### src/rtl/trig_pkg.sv
// trig_pkg: shared widths, reset defaults and FSM state encoding for the trigger sequencer
package trig_pkg;
    localparam int TRIG_CNT_W      = 26;
    localparam int TRIG_BURST_W    = 16;
    localparam int TRIG_DEF_PERIOD = 2_500_000;
    localparam int TRIG_DEF_HIGH   = 1_250_000;
    localparam int TRIG_DEF_DELAY  = 0;
    localparam int TRIG_DEF_BURST  = 0;
    typedef logic [1:0] state_t;
    localparam state_t ST_IDLE  = 2'd0;
    localparam state_t ST_DELAY = 2'd1;
    localparam state_t ST_HIGH  = 2'd2;
    localparam state_t ST_LOW   = 2'd3;
endpackage

### src/rtl/trig_sequencer_if.sv
// trig_sequencer_if: config, start/abort handshake and status bus between controller and sequencer
interface trig_sequencer_if
    import trig_pkg::*;
#(
    parameter int CNT_W   = TRIG_CNT_W,
    parameter int BURST_W = TRIG_BURST_W
);
    logic               cfg_we;
    logic [CNT_W-1:0]   cfg_period;
    logic [CNT_W-1:0]   cfg_high;
    logic [CNT_W-1:0]   cfg_delay;
    logic [BURST_W-1:0] cfg_burst;
    logic               start;
    logic               abort;
    logic               busy;
    logic               done;
    logic               o_trig;
    logic [BURST_W-1:0] pulse_idx;
    modport master (
        output cfg_we, cfg_period, cfg_high, cfg_delay, cfg_burst, start, abort,
        input  busy, done, o_trig, pulse_idx
    );
    modport slave (
        input  cfg_we, cfg_period, cfg_high, cfg_delay, cfg_burst, start, abort,
        output busy, done, o_trig, pulse_idx
    );
endinterface

### src/rtl/trig_phase_cnt.sv
// trig_phase_cnt: loadable down-counter timing one sequencer phase; last_o marks the phase's final cycle
module trig_phase_cnt
    import trig_pkg::*;
#(
    parameter int CNT_W = TRIG_CNT_W
)(
    input  logic             i_clk,
    input  logic             rst_n,
    input  logic             load_i,
    input  logic             en_i,
    input  logic [CNT_W-1:0] val_i,
    output logic             last_o
);
    logic [CNT_W-1:0] cnt_q, cnt_d;
    assign cnt_d  = load_i ? val_i : en_i ? cnt_q - CNT_W'(1) : cnt_q;
    assign last_o = cnt_q == CNT_W'(1);
    // phase counter register
    always_ff @(posedge i_clk or negedge rst_n) begin
        if (!rst_n) cnt_q <= '0;
        else        cnt_q <= cnt_d;
    end
endmodule

### src/rtl/trig_sequencer.sv
// trig_sequencer: programmable delay/high/period burst generator on o_trig; TRIG_EXT_START_EN adds a synchronized ext_trig start
module trig_sequencer
    import trig_pkg::*;
#(
    parameter int CNT_W      = TRIG_CNT_W,
    parameter int BURST_W    = TRIG_BURST_W,
    parameter int DEF_PERIOD = TRIG_DEF_PERIOD,
    parameter int DEF_HIGH   = TRIG_DEF_HIGH,
    parameter int DEF_DELAY  = TRIG_DEF_DELAY,
    parameter int DEF_BURST  = TRIG_DEF_BURST
)(
    input logic i_clk,
    input logic rst_n,
`ifdef TRIG_EXT_START_EN
    input logic ext_trig,
`endif
    trig_sequencer_if.slave bus
);
    // High time is capped one below all-ones so that H+1 (the minimum period) always fits
    localparam logic [CNT_W-1:0] H_MAX = {{(CNT_W-1){1'b1}}, 1'b0};
    localparam int DEF_H = DEF_HIGH < 1 ? 1 : DEF_HIGH;
    localparam int DEF_L = (DEF_PERIOD > DEF_H ? DEF_PERIOD : DEF_H + 1) - DEF_H;
    state_t             state_q, state_d;
    logic [CNT_W-1:0]   high_q, high_d, low_q, low_d, delay_q, delay_d;
    logic [BURST_W-1:0] burst_q, burst_d, idx_q, idx_d;
    logic [CNT_W-1:0]   h_cl, p_cl, load_val;
    logic               busy_q, done_q, done_d, trig_q;
    logic               idle, we, accept, start_eff, cnt_load, cnt_last;
`ifdef TRIG_EXT_START_EN
    logic [2:0] ext_q;
    // two synchronizer flops plus one history flop for rising-edge detection
    always_ff @(posedge i_clk or negedge rst_n) begin
        if (!rst_n) ext_q <= '0;
        else        ext_q <= {ext_q[1:0], ext_trig};
    end
    assign start_eff = bus.start | (ext_q[1] & ~ext_q[2]);
`else
    assign start_eff = bus.start;
`endif
    assign idle    = state_q == ST_IDLE;
    assign we      = bus.cfg_we & idle;
    assign accept  = idle & start_eff & ~bus.abort;
    assign h_cl    = bus.cfg_high == '0 ? CNT_W'(1) : bus.cfg_high > H_MAX ? H_MAX : bus.cfg_high;
    assign p_cl    = bus.cfg_period > h_cl ? bus.cfg_period : h_cl + CNT_W'(1);
    assign high_d  = we ? h_cl : high_q;
    assign low_d   = we ? p_cl - h_cl : low_q;
    assign delay_d = we ? bus.cfg_delay : delay_q;
    assign burst_d = we ? bus.cfg_burst : burst_q;
    // next state: a config written alongside an accepted start already applies to that run
    always_comb begin
        state_d  = state_q;
        idx_d    = idx_q;
        done_d   = 1'b0;
        cnt_load = 1'b0;
        load_val = high_q;
        if (idle) begin
            if (accept) begin
                cnt_load = 1'b1;
                idx_d    = '0;
                state_d  = delay_d != '0 ? ST_DELAY : ST_HIGH;
                load_val = delay_d != '0 ? delay_d : high_d;
            end
        end else if (bus.abort) begin
            state_d = ST_IDLE;
        end else if (cnt_last) begin
            cnt_load = 1'b1;
            case (state_q)
                ST_DELAY: state_d = ST_HIGH;
                ST_HIGH: begin
                    state_d  = ST_LOW;
                    load_val = low_q;
                end
                default: begin
                    if (burst_q == '0 || idx_q != burst_q - BURST_W'(1)) begin
                        state_d = ST_HIGH;
                        idx_d   = idx_q + BURST_W'(1);
                    end else begin
                        state_d = ST_IDLE;
                        done_d  = 1'b1;
                    end
                end
            endcase
        end
    end
    // state, shadow config and registered outputs
    always_ff @(posedge i_clk or negedge rst_n) begin
        if (!rst_n) begin
            state_q <= ST_IDLE;
            high_q  <= CNT_W'(DEF_H);
            low_q   <= CNT_W'(DEF_L);
            delay_q <= CNT_W'(DEF_DELAY);
            burst_q <= BURST_W'(DEF_BURST);
            idx_q   <= '0;
            busy_q  <= 1'b0;
            done_q  <= 1'b0;
            trig_q  <= 1'b0;
        end else begin
            state_q <= state_d;
            high_q  <= high_d;
            low_q   <= low_d;
            delay_q <= delay_d;
            burst_q <= burst_d;
            idx_q   <= idx_d;
            busy_q  <= state_d != ST_IDLE;
            done_q  <= done_d;
            trig_q  <= state_d == ST_HIGH;
        end
    end
    trig_phase_cnt #(.CNT_W(CNT_W)) u_cnt (
        .i_clk  (i_clk),
        .rst_n  (rst_n),
        .load_i (cnt_load),
        .en_i   (!idle),
        .val_i  (load_val),
        .last_o (cnt_last)
    );
    assign bus.busy      = busy_q;
    assign bus.done      = done_q;
    assign bus.o_trig    = trig_q;
    assign bus.pulse_idx = idx_q;
endmodule

### src/flat_wrapper.sv
// flat-port wrapper written by rule: the top's interface ports become plain ports
module trig_sequencer_flat import trig_pkg::*;
#(
    parameter int CNT_W      = TRIG_CNT_W,
    parameter int BURST_W    = TRIG_BURST_W,
    parameter int DEF_PERIOD = TRIG_DEF_PERIOD,
    parameter int DEF_HIGH   = TRIG_DEF_HIGH,
    parameter int DEF_DELAY  = TRIG_DEF_DELAY,
    parameter int DEF_BURST  = TRIG_DEF_BURST
)
  (i_clk, rst_n, bus_cfg_we, bus_cfg_period, bus_cfg_high, bus_cfg_delay, bus_cfg_burst, bus_start, bus_abort, bus_busy, bus_done, bus_o_trig, bus_pulse_idx);
  trig_sequencer_if #(.CNT_W(CNT_W), .BURST_W(BURST_W)) bus_i ();
  input logic i_clk;
  input logic rst_n;
  input wire logic [$bits(bus_i.cfg_we)-1:0] bus_cfg_we;
  input wire logic [$bits(bus_i.cfg_period)-1:0] bus_cfg_period;
  input wire logic [$bits(bus_i.cfg_high)-1:0] bus_cfg_high;
  input wire logic [$bits(bus_i.cfg_delay)-1:0] bus_cfg_delay;
  input wire logic [$bits(bus_i.cfg_burst)-1:0] bus_cfg_burst;
  input wire logic [$bits(bus_i.start)-1:0] bus_start;
  input wire logic [$bits(bus_i.abort)-1:0] bus_abort;
  output wire logic [$bits(bus_i.busy)-1:0] bus_busy;
  output wire logic [$bits(bus_i.done)-1:0] bus_done;
  output wire logic [$bits(bus_i.o_trig)-1:0] bus_o_trig;
  output wire logic [$bits(bus_i.pulse_idx)-1:0] bus_pulse_idx;
  assign bus_i.cfg_we = bus_cfg_we;
  assign bus_i.cfg_period = bus_cfg_period;
  assign bus_i.cfg_high = bus_cfg_high;
  assign bus_i.cfg_delay = bus_cfg_delay;
  assign bus_i.cfg_burst = bus_cfg_burst;
  assign bus_i.start = bus_start;
  assign bus_i.abort = bus_abort;
  assign bus_busy = bus_i.busy;
  assign bus_done = bus_i.done;
  assign bus_o_trig = bus_i.o_trig;
  assign bus_pulse_idx = bus_i.pulse_idx;
  trig_sequencer #(.CNT_W(CNT_W), .BURST_W(BURST_W), .DEF_PERIOD(DEF_PERIOD), .DEF_HIGH(DEF_HIGH), .DEF_DELAY(DEF_DELAY), .DEF_BURST(DEF_BURST)) u_core (.i_clk(i_clk), .rst_n(rst_n), .bus(bus_i));
endmodule
### config.mk
export PLATFORM = ihp-sg13g2
export DESIGN_NAME = trig_sequencer_flat
export DESIGN_NICKNAME = d
export VERILOG_FILES = /design/src/rtl/trig_pkg.sv /design/src/rtl/trig_sequencer_if.sv /design/src/rtl/trig_phase_cnt.sv /design/src/rtl/trig_sequencer.sv /design/src/flat_wrapper.sv
export SDC_FILE = /design/constraint.sdc
export NUM_CORES = 1
export LEC_CHECK = 0
export BUFFER_PORTS_ARGS = -buffer_cell sg13g2_buf_1
export CORE_MARGIN = 35
export CORE_UTILIZATION = 55
export DETAILED_ROUTE_END_ITERATION = 12
export PLACE_DENSITY = 0.76
export SLEW_MARGIN = 20
export SYNTH_ARGS = -nofsm -noshare
export SYNTH_HDL_FRONTEND = slang
export SYNTH_SLANG_ARGS = --single-unit
### constraint.sdc
create_clock -name i_clk -period 3.5 [get_ports i_clk]
set_clock_uncertainty 0.05 [all_clocks]
set_input_delay 0.175 -clock i_clk [delete_from_list [all_inputs] [get_ports i_clk]]
set_output_delay 0.175 -clock i_clk [all_outputs]
set_load 0.01 [all_outputs]
==> metrics.yaml <==
p_leak_nw: 846
synth_area_per_cell_um2: 14.5
wl_per_cell_um: 28.9
yosys.area.top_type: "dfrbpq_1"
clockBufferDepth: 3
netlist_area_um2: 18600
yosysTopAreaCellShare_pct: 37.1
grt_usage_pct: 8.67
period_share_pct: 89.3
critPathKind: "reg -> reg"
ys_warn_count: 1
cp.arrival_ps: 3320
final_nets: 1588
grt_pass1_vias: 9952
area_growth_pct: 14.3
setup_viol: 0
synthTopCellsByArea: "dfrbpq_1, mux2_1, o21ai_1, xnor2_1, nand2_1"
drt-initial-drc-count: 660
grt_max_degree: 17
grt.metal4_usage_pct: 0.426
clock-root-buffer: "buf_8"
ys_types: 38
ios: 118
synth_nets: 1385
multi_input_area_um2: 10300
worst_slew_pin_slew_ps: 384
ys_ff_latch: 141
numCtsBuffers: 49
dp_hpwl_um: 33900
die_w_um: 254
die_area_um2: 64500
hold_viol: 0
metal2_usage_pct: 20.2
tns_ps: 0
diodes: 0
p_per_area_nw_per_um2: 260
drv_fanout: 1
cts_resized: 0
synth_cells: 1286
synth_comb_area_leader: "simple AND/OR/NAND/NOR gates"
path_clk_slew_ps: 30
synth_compound_area_share_pct: 17.2
reg2reg_from: "u_core.burst_q[0]"
worstHoldStart: "bus_cfg_delay[8]"
seq_area_um2: 6910
timing.slew.headroom_pct: 84.7
viasPerCell: 6.65
firstDrtPassIters: 5
grt_pass1_wl_um: 67000
min_path_type: "in -> reg"
worst_slack_ps: 376
peakVddDrop_v: 0.00951
htreeDepth: 5
drive_gt1_share_pct: 4.80
cp-end-kind: "flip-flop"
antenna_found_initial: 0
start_util_pct: 57.0
grt_overflow: 0
violations: "max-fanout violations"
cp.required_ps: 3700
busiest_layer: "Metal2"
critPathMaxFanout: 7
rsz0062_at_grt: "false"
ant_nets: 0
hold_slack_ps: 10.5
status: "finished with violations"
slew_violations: 0
core_um2: 32700
cts_tree: "done"
die_y_um: 254
grt_util_metal3_pct: 14.6
synthMuxAreaShare_pct: 7.81
clock_sinks: 141
synthSimpleGateAreaFrac_pct: 23.7
synthXorXnorAreaFrac_pct: 6.71
cp-startpoint: "u_core.burst_q[0]"
fillers: 1633
max-cap-violations: 0
vias: 9982
ys_seq_area_share_pct: 37.1
drc: 0
clock_latency_ps: 390
io_buffers: 117
place_ws_ps: 104
gp_congestion: 0.543
worstSetupStartpointType: "flip-flop"
wl_um: 43400
num_tap_cells: 0
timing.fmax_ghz: 0.320
finalCriticalPeriod_ps: 3120
std_cell_rows: 47
[cell type report]
cell class / instances / share of cell area (%)
repair buffers: 258 / 10.1
clock inverters: 13 / 0.333
flip-flops and latches: 141 / 32.5
multi-input cells: 977 / 48.5
clock buffers: 49 / 7.07
inverters: 62 / 1.59
[cell families after synthesis]
family,Yosys count
AO/OA/AOI/OAI,320
buffers and inverters,168
multiplexers,80
XOR/XNOR,86
flip-flops,141
AND/OR/NAND/NOR,491
[routing by layer]
layer / wire length, µm / up-vias / part of all wire (%)
Metal4: 2300 / 6 / 5.3
Metal2: 20700 / 4584 / 48
Metal3: 20400 / 383 / 47
Metal1: - / 5009 / -
Metal5: 55 / - / 0.13
[worst max-delay path, cell delays in order (launching register included)]
cell      delay (ps)
dfrbpq_1         220
nor3_1           240
nand2b_1         190
nor4_1           280
nand2_1          180
or3_1            240
nor4_1           310
xor2_1           210
o21ai_1           90
a22oi_1          130
nor3_1            80
or2_1            190
a21oi_1          210
nand4_1          190
xor2_1           140
nor2_1            60
[what timing repair did]
| action | 4_1_cts | 5_1_grt |
|---|---|---|
| endpoints found under the hold margin | 22 | 6 |
| hold buffers | 22 | 6 |
| setup buffers | 0 | 0 |
[through the flow]
| step | total power, W | instance area [µm²] | utilization [%] | cells |
|---|---|---|---|---|
| floorplan | 0.00330 | 18600 | - | 1286 |
| global placement | 0.00352 | 19200 | 58.9 | 1410 |
| detailed placement | 0.00354 | 19200 | 58.9 | 1410 |
| CTS | 0.00552 | 21200 | 64.8 | 1494 |
| global route | 0.00574 | 21300 | 65.1 | 1500 |
| finish | 0.00553 | 21300 | 65.1 | 1500 |
[power by group]
group	total [W]	internal [W]	switching, W
Clock	0.00196	0.00137	0.000596
Sequential	0.00270	0.00256	0.000149
Combinational	0.000862	0.000382	0.000480
Total	0.00553	0.00430	0.00122
[cell usage in the layout (no fill, tap or decap), drive strengths merged]
master | netlist | routed
a21o | 14 | 14
a21oi | 83 | 83
a221oi | 35 | 35
a22oi | 30 | 30
and2 | 27 | 27
and3 | 8 | 8
and4 | 4 | 4
buf | 106 | 279
dfrbpq | 141 | 141
dlygate4sd3 | 0 | 28
inv | 62 | 75
mux2 | 80 | 80
nand2 | 122 | 122
nand2b | 60 | 60
nand3 | 21 | 21
nand3b | 5 | 5
nand4 | 26 | 26
nor2 | 78 | 78
nor2b | 56 | 56
nor3 | 29 | 29
nor4 | 40 | 40
o21ai | 158 | 158
or2 | 6 | 6
or3 | 5 | 5
or4 | 4 | 4
xnor2 | 61 | 61
xor2 | 25 | 25
[flip-flops by register name, summed over array words and instances, names as in the netlist]
register / cells
u_core.bus.done: 1
u_core.u_cnt.cnt_q: 26
u_core.burst_q: 16
u_core.state_q: 2
u_core.bus.pulse_idx: 16
u_core.bus.o_trig: 1
u_core.low_q: 26
u_core.bus.busy: 1
u_core.delay_q: 26
u_core.high_q: 26
[final timing paths]
check	cells after the start	to	slack [ps]
worst max register to register	15	u_core.bus.pulse_idx[15]	380
min in group asynchronous	1	u_core.burst_q[2]	90
worst min-delay path	2	u_core.delay_q[8]	10
worst min register to register	2	u_core.low_q[3]	240
worst max-delay path	15	u_core.bus.pulse_idx[15]	380
max in group asynchronous	5	u_core.u_cnt.cnt_q[16]	2380
[Yosys cell counts, drive strengths merged]
master,count
a22oi,30
nor2,78
nand2b,60
and3,8
a21o,14
or3,5
nand3,21
nand4,26
nor2b,56
or2,6
xor2,25
nand2,122
or4,4
nand3b,5
o21ai,158
a21oi,83
nor3,29
a221oi,35
inv,62
and2,27
nor4,40
mux2,80
buf,106
and4,4
xnor2,61
dfrbpq,141
(Power assumes the default switching activity.)
